## src/rtl/keypad_encoder.sv

```systemverilog
// keypad_encoder: scans a 4x4 key matrix, debounces press and release, and
// emits a held one-hot digit plus single-cycle operator/control strobes.
module keypad_encoder #(
    parameter int SCAN_DIV = 1000,
    parameter int DEBOUNCE = 50000
) (
    input  logic       clk,
    input  logic       reset,
    output logic [3:0] row_n,
    input  logic [3:0] col_n,
    output logic [9:0] number,
    output logic       start,
    output logic       add,
    output logic       sub,
    output logic       mult,
    output logic       div,
    output logic       enter,
    output logic       clr,
    output logic [3:0] key_code,
    output logic       busy
);
    localparam int MAXC = SCAN_DIV > DEBOUNCE ? SCAN_DIV : DEBOUNCE;
    localparam int W = $clog2(MAXC);
    localparam logic [W-1:0] SCAN_LAST = W'(SCAN_DIV - 1);
    localparam logic [W-1:0] DEB_LAST = W'(DEBOUNCE - 1);

    typedef enum logic [2:0] {
        S_SCAN, S_DEBOUNCE, S_EMIT, S_STROBE, S_HOLD, S_RELEASE
    } state_t;

    state_t state, state_n;
    logic [W-1:0] cnt, cnt_n;
    logic [1:0] r, r_n, c, c_n, low_col;
    logic key_high, is_digit, fire;
    logic [3:0] digit;

    assign key_high = col_n[c];
    assign low_col = !col_n[0] ? 2'd0 : !col_n[1] ? 2'd1 : !col_n[2] ? 2'd2 : 2'd3;
    assign is_digit = (r != 2'd3 && c != 2'd3) || (r == 2'd3 && c == 2'd1);
    assign digit = r == 2'd3 ? 4'd0 : 4'(r) * 4'd3 + 4'(c) + 4'd1;
    assign fire = state == S_STROBE;

    always_comb begin
        state_n = state;
        cnt_n = cnt + 1'b1;
        r_n = r;
        c_n = c;
        case (state)
            S_SCAN:
                if (cnt == SCAN_LAST) begin
                    cnt_n = '0;
                    if (col_n != 4'hf) begin
                        state_n = S_DEBOUNCE;
                        c_n = low_col;
                    end else begin
                        r_n = r + 2'd1;
                    end
                end
            S_DEBOUNCE:
                if (key_high) begin
                    state_n = S_SCAN;
                    cnt_n = '0;
                    r_n = r + 2'd1;
                end else if (cnt == DEB_LAST) begin
                    state_n = S_EMIT;
                    cnt_n = '0;
                end
            S_EMIT: begin
                state_n = S_STROBE;
                cnt_n = '0;
            end
            S_STROBE: begin
                state_n = S_HOLD;
                cnt_n = '0;
            end
            S_HOLD: begin
                cnt_n = '0;
                if (key_high) state_n = S_RELEASE;
            end
            S_RELEASE:
                if (!key_high) begin
                    state_n = S_HOLD;
                    cnt_n = '0;
                end else if (cnt == DEB_LAST) begin
                    state_n = S_SCAN;
                    cnt_n = '0;
                    r_n = r + 2'd1;
                end
            default: begin
                state_n = S_SCAN;
                cnt_n = '0;
            end
        endcase
    end

    always_ff @(posedge clk) begin
        if (reset) begin
            state <= S_SCAN;
            cnt <= '0;
            r <= 2'd0;
            c <= 2'd0;
            row_n <= 4'b1110;
            number <= '0;
            key_code <= '0;
            {start, add, sub, mult, div, enter, clr} <= '0;
            busy <= 1'b0;
        end else begin
            state <= state_n;
            cnt <= cnt_n;
            r <= r_n;
            c <= c_n;
            row_n <= ~(4'b0001 << r_n);
            busy <= state_n != S_SCAN;
            if (state == S_EMIT) begin
                key_code <= {r, c};
                if (is_digit) number <= 10'b1 << digit;
            end
            // strobes land one cycle after number/key_code so the digit has setup time
            start <= fire && is_digit;
            add <= fire && c == 2'd3 && r == 2'd0;
            sub <= fire && c == 2'd3 && r == 2'd1;
            mult <= fire && c == 2'd3 && r == 2'd2;
            div <= fire && c == 2'd3 && r == 2'd3;
            enter <= fire && r == 2'd3 && c == 2'd2;
            clr <= fire && r == 2'd3 && c == 2'd0;
        end
    end
endmodule

```

## config.mk

```make
export PLATFORM = asap7
export DESIGN_NAME = keypad_encoder
export DESIGN_NICKNAME = d
export VERILOG_FILES = /design/src/rtl/keypad_encoder.sv
export SDC_FILE = /design/constraint.sdc
export NUM_CORES = 1
export LEC_CHECK = 0
export BUFFER_PORTS_ARGS = -buffer_cell BUFx2_ASAP7_75t_R
export CAP_MARGIN = 40
export CELL_PAD_IN_SITES_DETAIL_PLACEMENT = 0
export CELL_PAD_IN_SITES_GLOBAL_PLACEMENT = 1
export CORE_UTILIZATION = 41
export CORNER = BC
export DETAILED_ROUTE_END_ITERATION = 10
export PLACE_DENSITY_LB_ADDON = 0.1
export SYNTH_ARGS = -nofsm -noshare
export SYNTH_HDL_FRONTEND = slang
export SYNTH_SLANG_ARGS = --single-unit
```

## constraint.sdc

```tcl
# times in ps, capacitances in fF
create_clock -name clk -period 230 [get_ports clk]
set_clock_uncertainty 15 [all_clocks]
set_input_delay 23 -clock clk [delete_from_list [all_inputs] [get_ports clk]]
set_output_delay 23 -clock clk [all_outputs]
set_load 1 [all_outputs]
```

=== Word-level counts from Yosys, hierarchy flattened ===
Index checks and enable logic that the tools add are counted.
W data, S select, Z words.

* Register bits after elaboration: 49
* Input bits: 6
* Word-level logic and storage cells: 83

* Add/subtract/negate cells: 4
* $mul: 1
* $lt $le $gt $ge: 1
* Eq/ne operators: 16
* Shifts and indexed selects: 2
* Mux-type cells: 25
* Bitwise gates (word level): 1
* Reduce and logical (&&, ||, !) cells: 18

{| class="wikitable"
|+ Operators with widths
! operator !! number
|-
| $mux W16 || 4
|-
| $pmux W16 S3 || 1
|-
| $mux W3 || 7
|-
| $pmux W3 S6 || 1
|-
| $add A16 B1 Y16 const B || 1
|-
| $eq A16 B10 Y1 const B || 1
|-
| $eq A16 B16 Y1 const B || 1
|-
| $mux W2 || 7
|-
| $logic_and A1 B1 Y1 || 11
|-
| $shl A1 B4 Y10 const A || 1
|-
| $eq A2 B2 Y1 const B || 4
|-
| $eq A3 B2 Y1 const B || 2
|-
| $eq A3 B3 Y1 const B || 2
|-
| $pmux W2 S3 || 1
|-
| $add A4 B1 Y4 const B || 1
|-
| $add A4 B2 Y4 || 1
|-
| $eq A2 B1 Y1 const B || 2
|-
| $logic_not A2 Y1 || 2
|-
| $mul A2 B2 Y4 const B || 1
|-
| $mux W4 || 1
|-
| $ne A2 B2 Y1 const B || 2
|-
| $ne A4 B4 Y1 const B || 1
|-
| $not A4 Y4 || 1
|-
| $shl A1 B2 Y4 const A || 1
|-
| other kinds (10) || 11
|}

=== Logic depth before layout (Yosys ltp) ===
Gate-level depths: netlist of the first run.

* Word-level depth: 6
* Depth in mapped cells: 8
* Gate-level depth less buffers: 6

=== Worst setup path after synthesis of the first run ===
Ideal clock, no wire load.

* Kind: reg-to-reg
* Start point: register cnt[0]
* End point: register cnt[15]
* Data arrival time: 212.6 ps
* Data required time: 200.1 ps
* Slack: -12.5 ps
* Stages on the path, launching flop included: 7
* Clock period less this slack: 242.5 ps
* Path through: DFFHQNx1 -> OR4x2 -> OR5x2 -> OR3x2 -> OR3x1 -> XNOR2x1 -> AND2x4

* Word-level cells in the longest chain between the ends: 4
* Elaborated cells on any way between the ends: 8
* Those cells by class: add/sub (1); eq/ne (2); mux (5)

{| class="wikitable"
|+ RTL lines
! element !! line !! RTL
|-
| start, declared || 32 || <nowiki>logic [W-1:0] cnt, cnt_n;</nowiki>
|-
| start signal, assigned || 109 || <nowiki>cnt <= cnt_n;</nowiki>
|-
| $add A16 B1 Y16 / $eq A16 B16 Y1 (equally long branches) || 45, 64, 84 ||
|-
| $mux W16 || 64, 84 ||
|-
| $mux W16 (on tied branches) || 81, 60 ||
|-
| $pmux W16 S3 * || 48 || <nowiki>case (state)</nowiki>
|}

Mark *: on every way between the ends. The rest lies on a longest branch, timed or not.
A chain may end at the register's enable or synchronous reset.

=== Worst setup path after layout of the first run ===
* Start point: register cnt[0]
* End point: register cnt[14]

The elaborated chain is that of the path after synthesis.

==> impl_metrics.yaml, run 1 <==
outcome:
  status: "complete, no violations"
final_layout:
  mostFrequentLayoutCells: "DFFHQNx1, INVx1, BUFx2"
  n_antenna_cell: 0
  drive_above_1_share_pct: 40.2
  n_fill_cell: 485
  final_nets: 339
  final_area_um2: 41.8
  area_growth_pct: 19.8
  layout_commonest_cell: "DFFHQNx1"
clock_network:
  cts_setup_buffers: 0
  clk_pin_slew_worst_paths_ps: 31
  clock_latency_ps: 41
  cts_buffer_depth: 2
  cts_tree: "done"
  htree_levels: 2
  clock-sinks: 49
  root_buffer: "BUFx2"
  numCtsBuffers: 5
placed_design:
  pre_cts_slack_ps: 4.51
  place.gp.congestion: 0.543
  placed_cell_area_um2: 40.9
  io_buffers: 31
  place_hpwl_um: 474
drt:
  via_per_inst: 6.04
  ant_nets: 0
  wl_per_cell_um: 1.52
  totalWireLength_um: 606
  m4_length_um: 44
  wl_m3_um: 261
  wl_m2_um: 286
  dr.pass1.iters: 3
  drc_errors: 0
  drt_iter0_markers: 40
  vias: 2410
sta:
  fmax_ghz: 4.47
  layout_setup_ws_ps: 6.30
  final-max-slew-violation-count: 0
  setup_viol: 0
  grt_setup_unrepaired: "false"
  fin_crit_sh_pct: 97.3
  maxSlewHeadroom_pct: 85.1
  max_slew.worst_pin.slew_ps: 47.5
  finalCriticalPeriod_ps: 224
  hold_viol: 0
grt:
  grt_pass1_vias: 2368
  grt_pass1_wl_um: 1030
  gr-usage-m2_pct: 15.6
  track_usage_pct: 6.28
  grt_most_used_layer: "M2"
  overflow: 0
  grtUsagem3_pct: 11.2
  m4_usage_pct: 2.29
  grt_max_degree: 17
floorplan:
  start_util_pct: 42.6
  die_w_um: 11.2
  ios: 32
  dieArea_um2: 126
  core-area_um2: 81.8
  row_count: 33
  die_y_um: 11.2
power_and_ir_drop:
  switching_share_pct: 22.7
  p_comb_share_pct: 5.1
  p_per_area_nw_per_um2: 11700
  p_leak_uw: 0.0292
  power_frac_seq_pct: 65.7
  power_uw: 490
  ir_drop_uv: 3200
  p_clk_share_pct: 29.1
  p_int_uw: 379
  switching_power_uw: 111
job:
  maxCapViolCount: 0
critical_path:
  r2r-start: "cnt[0]"
  cp_data_required_time_ps: 248
  crit_path_end_kind: "register"
  r2r_cells: 6
  cp_max_fo: 4
  startpoint_type: "register"
  r2r_end: "cnt[14]"
  crit_type: "reg2reg"
  arrival_ps: 242
  rrSetupSlack_ps: 6
synthesis:
  ys_ff_latch: 49
  yosys_warnings: 1
  yosysTopAreaCell: "DFFHQNx1"
  syn_nets: 278
  synthTopCellsByArea: "DFFHQNx1, NAND2x1, INVx1"
  synth.cell_area_um2: 34.8
  synth_area_per_cell_um2: 0.128
  async_reset_ff_share_pct: 0
  synth-main-ff-cell: "DFFHQNx1"
  syn_inst: 272
  yosysUniqueCellTypes: 36
  yosysTopAreaCellShare_pct: 41.0
  yosysSeqAreaShare_pct: 41.0
worst_hold_path:
  hold_start: "reset"
  min-delay-path-class: "in2reg"
  min_to: "number[9]"
  holdPathStages: 3
[stage by stage]
| step | cells | utilization (%) | setup TNS [ps] | hold slack (ps) |
|---|---|---|---|---|
| global route | 399 | 51.1 | 0 | 1.54 |
| global placement | 388 | 50.0 | 0 | 25.4 |
| CTS | 399 | 51.1 | 0 | 0.618 |
| detailed placement | 388 | 50.0 | 0 | 26.0 |
| finish | 399 | 51.1 | 0 | 1.75 |
| floorplan | 272 | - | -37.8 | 22.0 |
[worst max-delay path, stage by stage, from the launching register on]
cell,delay [ps]
DFFHQNx1,45
OR4x2,36
OR5x2,40
OR3x2,28
OR2x4,25
NAND2x1,7
AND3x1,18
[repair_timing]
action,4_1_cts,5_1_grt
hold buffers,4,0
gates resized for setup,0,0
endpoints found under the hold margin,9,0
[cell usage after synthesis, types with 2 or more instances]
library cell / number
OAI21x1: 5
OR2x4: 2
OR4x2: 4
NOR2x1: 10
NOR3x1: 2
INVx1: 43
OA211x2: 8
AO21x1: 8
OA21x2: 12
OR2x2: 6
XNOR2x2: 2
OAI22x1: 4
AO211x2: 2
AND4x1: 8
OR4x1: 4
DFFHQNx1: 49
NAND2x1: 22
AND3x1: 17
OR3x1: 19
OR3x2: 2
AND2x2: 14
BUFx2: 8
OR5x1: 2
AOI21x1: 4
XOR2x2: 2
AO31x2: 3
[worst max path at each step]
| stage | start | to | slack (ps) |
|---|---|---|---|
| floorplan | cnt[0] | cnt[15] | -12 |
| global placement | cnt[2] | busy | 5 |
| detailed placement | cnt[0] | cnt[15] | 5 |
| CTS | cnt[0] | cnt[14] | 5 |
| global route | cnt[0] | cnt[15] | 1 |
| finish | cnt[0] | cnt[14] | 6 |
[final cells by class]
class	instances	area (um2)	share of cell area, %
inverters	44	1.94	4.64
repair buffers	64	5.21	12.5
flip-flops and latches	49	14.3	34.2
clock buffers	7	0.554	1.33
well taps	66	1.92	4.61
multi-input cells	169	17.8	42.7
[flip-flops by register name (all words and copies together) (netlist names)]
register / count
number: 10
row_n: 4
div: 1
state: 3
clr: 1
key_code: 4
busy: 1
enter: 1
start: 1
sub: 1
c: 2
cnt: 16
r: 2
mult: 1
add: 1
[logic make-up after synthesis]
kind of cell / Yosys count / share of synthesized area [%]
AOI/OAI and AO/OA: 48 / 17.4
buffers and inverters: 54 / 7.82
DFF: 49 / 41.0
and+or+nand+nor: 116 / 31.4
xor gates and xnor gates: 5 / 2.34
[per-layer routing]
metal / up-vias / part of all wire, %
M1: 1032 / -
M2: 1270 / 47
M3: 89 / 43
M4: 19 / 7.3
M5: 0 / 2.3
M6: 0 / 0
M7: - / 0
[power groups by stage]
stage	Clock, uW	Combinational (uW)	Sequential (uW)
final	143	25.2	322
after global routing	155	26.5	323
after CTS	146	25.4	322
after detailed placement	0	24.1	335
after global placement	0	24.0	335
after floorplan	0	15.3	336
Note: power is estimated with default switching activity, not from simulation.
==> inputs of run 2 (changes only) <==
--- a/config.mk
+++ b/config.mk
@@ -5,11 +5,12 @@
 export SDC_FILE = /design/constraint.sdc
 export NUM_CORES = 1
 export LEC_CHECK = 0
+export ABC_AREA = 1
 export BUFFER_PORTS_ARGS = -buffer_cell BUFx2_ASAP7_75t_R
 export CAP_MARGIN = 40
 export CELL_PAD_IN_SITES_DETAIL_PLACEMENT = 0
 export CELL_PAD_IN_SITES_GLOBAL_PLACEMENT = 1
-export CORE_UTILIZATION = 41
+export CORE_UTILIZATION = 42
 export CORNER = BC
 export DETAILED_ROUTE_END_ITERATION = 10
 export PLACE_DENSITY_LB_ADDON = 0.1
==> run 2 against run 1 <==
Effect of this change: area after synthesis grew 13%; setup slack got worse by 1.1 ps; largest cell class unchanged; sequential share of layout area shrank 3.8 points; synthesized cell count grew 21%; highest routed layer unchanged; critical path type unchanged.
==> impl_metrics.yaml, run 2 <==
sta:
  grt_setup_unrepaired: "true"
  max_slew.worst_pin.slew_ps: 72.4
  maxSlewHeadroom_pct: 77.4
  fin_crit_sh_pct: 97.7
  setup_viol: 0
  fmax_ghz: 4.45
  finalCriticalPeriod_ps: 225
  hold_viol: 0
  fin_tns_setup_ps: 0
  final-max-slew-violation-count: 0
synthesis:
  yosysUniqueCellTypes: 25
  synth-main-ff-cell: "DFFHQNx1"
  async_reset_ff_share_pct: 0
  synthTopCellsByArea: "DFFHQNx1, NOR2x1, INVx1"
  synth_area_per_cell_um2: 0.120
  yosysSeqAreaShare_pct: 36.2
  yosysTopAreaCellShare_pct: 36.2
  yosysTopAreaCell: "DFFHQNx1"
  synth_most_common_cell: "INVx1"
  syn_nets: 334
  yosys_warnings: 1
  syn_inst: 328
  synth.cell_area_um2: 39.5
  ys_ff_latch: 49
  synth_commonest_cells: "INVx1, DFFHQNx1, NOR2x1"
critical_path:
  slowest_stage: "DFFHQNx2"
  max_stage_delay_ps: 59
  startpoint_type: "register"
  cp_top_family: "compound AO/OA/AOI/OAI gates"
  crit_chain: "NAND2x1 > INVx1 > OAI21x1 > NAND2x2 > AO21x1 > OAI21x1 > NAND2x2 > AOI21x1"
  cp_max_fo: 11
  crit_buf_inv: 1
  arrival_ps: 240
  cp_data_required_time_ps: 246
  crit_type: "reg2reg"
  crit_path_end_kind: "register"
final_layout:
  multiInputGateArea_um2: 21.3
  final_nets: 400
  area_growth_pct: 19.2
  regArea_um2: 14.3
  fin_cells: 465
  layout_commonest_cell: "INVx1"
  n_fill_cell: 517
  mostFrequentLayoutCells: "INVx1, DFFHQNx1, BUFx2"
  drive_above_1_share_pct: 32.9
  n_antenna_cell: 0
  top_register: "cnt"
  largest_reg_flops: 16
  utilization_pct: 51.5
  top_regs: "cnt: 16 flops, number: 10 flops"
clock_network:
  cts_buffer_depth: 2
  clock_latency_ps: 42
  numCtsBuffers: 5
  root_buffer: "BUFx2"
  cts_tree: "done"
  clock-sinks: 49
  clk_pin_slew_worst_paths_ps: 33
  htree_levels: 2
floorplan:
  die_y_um: 11.7
  core-area_um2: 91.3
  die_w_um: 11.7
  start_util_pct: 43.2
  row_count: 35
  ios: 32
  dieArea_um2: 137
grt:
  overflow: 0
  grt_pass1_vias: 2433
  grt_max_degree: 16
  track_usage_pct: 6.06
  grt_pass1_wl_um: 1070
outcome:
  status: "complete, no violations"
drt:
  totalWireLength_um: 663
  dr.pass1.iters: 3
  drt_iter0_markers: 53
  ant_nets: 0
  wl_per_cell_um: 1.43
  m4_length_um: 43
  wl_m2_um: 304
  via_per_inst: 5.63
  wl_m3_um: 294
  drc_errors: 0
  vias: 2620
job:
  maxCapViolCount: 0
placed_design:
  place.gp.congestion: 0.550
  place_hpwl_um: 540
  dp.cells: 447
  io_buffers: 31
worst_hold_path:
  min-delay-path-class: "in2reg"
power_and_ir_drop:
  p_leak_uw: 0.0321
  ir_drop_uv: 3820
  p_per_area_nw_per_um2: 11900
  power_uw: 561
[run 2: cell types whose count changed after synthesis, sizes merged, moves of 11 or more]
cell / delta
AOI21: +11
INV: +20
NAND2: +11
NOR2: +35
OAI21: +18
OR3: -22
[run 2: tightest hold or removal path: cells and delay by family]
family,cells,cell delay (ps)
AO/OA/AOI/OAI,2,14
buffers and inverters,3,38
[run 2: power by group]
group          leakage, uW  switching (uW)  internal (uW)
Sequential         0.00800            2.35            321
Combinational       0.0233            16.2           11.4
Clock             0.000810             109            101
Total               0.0321             127            434
[run 2: cell type report]
class                           count  area share [%]
Clock inverter                      1           0.155
Timing Repair Buffer               71            11.9
Clock buffer                        7            1.95
Multi-Input combinational cell    203            45.3
Tap cell                           70            4.34
Inverter                           64            5.98
Sequential cell                    49            30.4
[run 2: final timing paths]
kind                             endpoint  slack [ps]       from  cells after the start
worst max-delay path              cnt[15]           5       c[0]                      8
worst min-delay path                 c[0]           4   col_n[2]                      5
worst max register to register    cnt[15]           5       c[0]                      8
worst min register to register  number[7]          33  number[7]                      2
[run 2: cell families (layout without fill, tap and decap cells)]
kind of cell           count (synthesis)  after routing  synth area share, %
buffers and inverters                 76            143                 9.89
XOR/XNOR                               9              9                 3.65
AO/OA/AOI/OAI                         69             69                 19.3
AND/OR/NAND/NOR                      125            125                 31.0
flip-flops                            49             49                 36.2
[run 2: routing by layer]
layer / vias to the layer above / track usage (%) / share of wire (%)
M1: 1153 / - / -
M2: 1365 / 15.1 / 46
M3: 82 / 11.4 / 44
M4: 20 / 1.68 / 6.5
M5: 0 / 1.46 / 3.2
M6: 0 / 0 / 0
M7: - / 0 / 0
[run 2: through the flow]
stage	setup slack (ps)	hold slack (ps)	instance area, um2
2_1_floorplan	7.05	2.73	39.5
3_3_place_gp	8.20	21.0	45.3
3_5_place_dp	5.43	21.2	45.3
4_1_cts	4.86	2.64	47.1
5_1_grt	-2.12	2.63	47.1
6_report	5.18	4.11	47.1
[run 2: repair_timing]
action | in CTS | in global routing
gates resized for setup | 1 | 0
hold endpoints to repair | 8 | 0
hold buffers | 10 | 0
setup buffers | 0 | 0
pin swaps | 0 | 0
endpoints found under the setup margin | 1 | 7
==> inputs of run 3 (changes only) <==
--- a/config.mk
+++ b/config.mk
@@ -13,7 +13,7 @@
 export CORE_UTILIZATION = 42
 export CORNER = BC
 export DETAILED_ROUTE_END_ITERATION = 10
-export PLACE_DENSITY_LB_ADDON = 0.1
+export PLACE_DENSITY = 0.87
 export SYNTH_ARGS = -nofsm -noshare
 export SYNTH_HDL_FRONTEND = slang
 export SYNTH_SLANG_ARGS = --single-unit
==> run 3 against run 2 <==
Effect of this change: wire length is 4.8% lower; combinational power is 2% higher; non-clock buffer count is 1 higher; design area is 0.93% higher; worst hold slack worse by 0.31 ps; maximum frequency is 0.77% higher; global-route usage is 0.17 points lower; die area stayed put; sequential share of layout area is 0.25 points lower; sequential cell count stayed put; highest routed layer unchanged.
==> impl_metrics.yaml, run 3 (same netlist as run 2, synthesis figures left out) <==
sta:
  max_slew.worst_pin.slew_ps: 73.5
  fmax_ghz: 4.48
  fin_crit_sh_pct: 97.0
  layout_setup_ws_ps: 6.88
  hold_viol: 0
  maxSlewHeadroom_pct: 77.0
  finalCriticalPeriod_ps: 223
  setup_viol: 0
  final-max-slew-violation-count: 0
  fin_tns_setup_ps: 0
  hold_slack_ps: 3.80
  grt_setup_unrepaired: "true"
placed_design:
  place.gp.congestion: 0.523
  placed_cell_area_um2: 45.1
  pre_cts_slack_ps: 5.45
  place_hpwl_um: 510
  io_buffers: 31
drt:
  top_layer: "M5"
  via_per_inst: 5.67
  drt_iter0_markers: 46
  ant_nets: 0
  drc_errors: 0
  wl_m3_um: 311
  wl_per_cell_um: 1.35
  m4_length_um: 48
  dr.pass1.iters: 3
  vias: 2643
  wl_m2_um: 254
  totalWireLength_um: 631
final_layout:
  n_antenna_cell: 0
  final_area_um2: 47.5
  layout_commonest_cell: "INVx1"
  n_fill_cell: 488
  mostFrequentLayoutCells: "INVx1, DFFHQNx1, BUFx2"
  drive_above_1_share_pct: 33.8
  final_nets: 401
  top_register: "cnt"
  top_regs: "cnt: 16 flops, number: 10 flops"
  area_growth_pct: 20.3
  regArea_um2: 14.3
  multiInputGateArea_um2: 21.4
  largest_reg_flops: 16
  utilization_pct: 52.0
power_and_ir_drop:
  p_per_area_nw_per_um2: 12400
  p_leak_uw: 0.0327
  ir_drop_uv: 4000
worst_hold_path:
  hold_start: "col_n[2]"
  min-delay-path-class: "in2reg"
  holdPathStages: 5
critical_path:
  crit_path_end_kind: "register"
  crit_chain: "NAND2x2 > INVx1 > OAI21x1 > NAND2x2 > AO21x1 > OAI21x1 > NAND2x2 > AOI21x1"
  crit_top_cell: "NAND2x2"
  r2r-start: "c[0]"
  crit_buf_inv: 1
  cp_top_family: "compound AO/OA/AOI/OAI gates"
  cp_data_required_time_ps: 248
  crit_type: "reg2reg"
  r2r_cells: 8
  arrival_ps: 241
  slowest_stage: "DFFHQNx2"
  setup.worst_path.start: "c[0]"
  startpoint_type: "register"
  max_stage_delay_ps: 61
  crit_cells: 8
  cp_max_fo: 11
floorplan:
  die_w_um: 11.7
  row_count: 35
  ios: 32
  die_y_um: 11.7
  start_util_pct: 43.2
  dieArea_um2: 137
  core-area_um2: 91.3
grt:
  overflow: 0
  grt_max_degree: 17
  grt_pass1_wl_um: 1060
  grt_pass1_vias: 2455
  track_usage_pct: 5.88
job:
  maxCapViolCount: 0
clock_network:
  cts_tree: "done"
  root_buffer: "BUFx2"
  clock_latency_ps: 44
  htree_levels: 2
  clock-sinks: 49
  numCtsBuffers: 5
  cts_buffer_depth: 2
  clk_pin_slew_worst_paths_ps: 36
outcome:
  status: "complete, no violations"
## run 3: changes by cell type in the layout (fill, tap and decap cells not counted)
cell	delta
BUFx12	+1
BUFx4f	-1
BUFx6f	+1
DFFHQNx1	-1
DFFHQNx2	+1
INVx3	-1
INVx6	+1
NAND2x1	-2
NAND2x2	+2
## run 3: power breakdown
| part | total, uW | switching, uW | internal (uW) |
|---|---|---|---|
| Combinational | 28.2 | 16.3 | 11.8 |
| Sequential | 324 | 2.37 | 322 |
| Clock | 238 | 115 | 122 |
## run 3: worst min-delay path: cells and delay by family
kind                   cells  cell delay [ps]
AO/OA/AOI/OAI              2               15
buffers and inverters      3               39
## run 3: final cells by class
| class | instances | share of cell area, % |
|---|---|---|
| multi-input cells | 203 | 45.1 |
| repair buffers | 72 | 12.1 |
| clock buffers | 7 | 2.18 |
| flip-flops and latches | 49 | 30.1 |
| well taps | 70 | 4.30 |
| clock inverters | 1 | 0.246 |
| inverters | 64 | 5.92 |
## run 3: per-layer routing
layer / vias up / GRT usage [%]
M2: 1377 / 13.0
M4: 19 / 1.68
M1: 1155 / -
M3: 92 / 12.5
M5: 0 / 1.25
M6: 0 / 0
M7: - / 0
## run 3: stage by stage
step                power (uW)  instances
floorplan                  355        328
global placement           360        444
detailed placement         361        444
CTS                        591        462
global route               602        466
finish                     590        466
## run 3: worst paths after layout
check | end | slack (ps)
max | cnt[15] | 7
min | c[0] | 4
max reg2reg | cnt[15] | 7
min reg2reg | number[7] | 32
## run 3: repair_timing
| action | 4_1_cts | 5_1_grt |
|---|---|---|
| setup buffers | 0 | 4 |
| hold buffers | 10 | 0 |
| cloned | 0 | 0 |
| endpoints found under the hold margin | 8 | 0 |
| resized for setup | 1 | 3 |
| setup endpoints to repair | 1 | 15 |
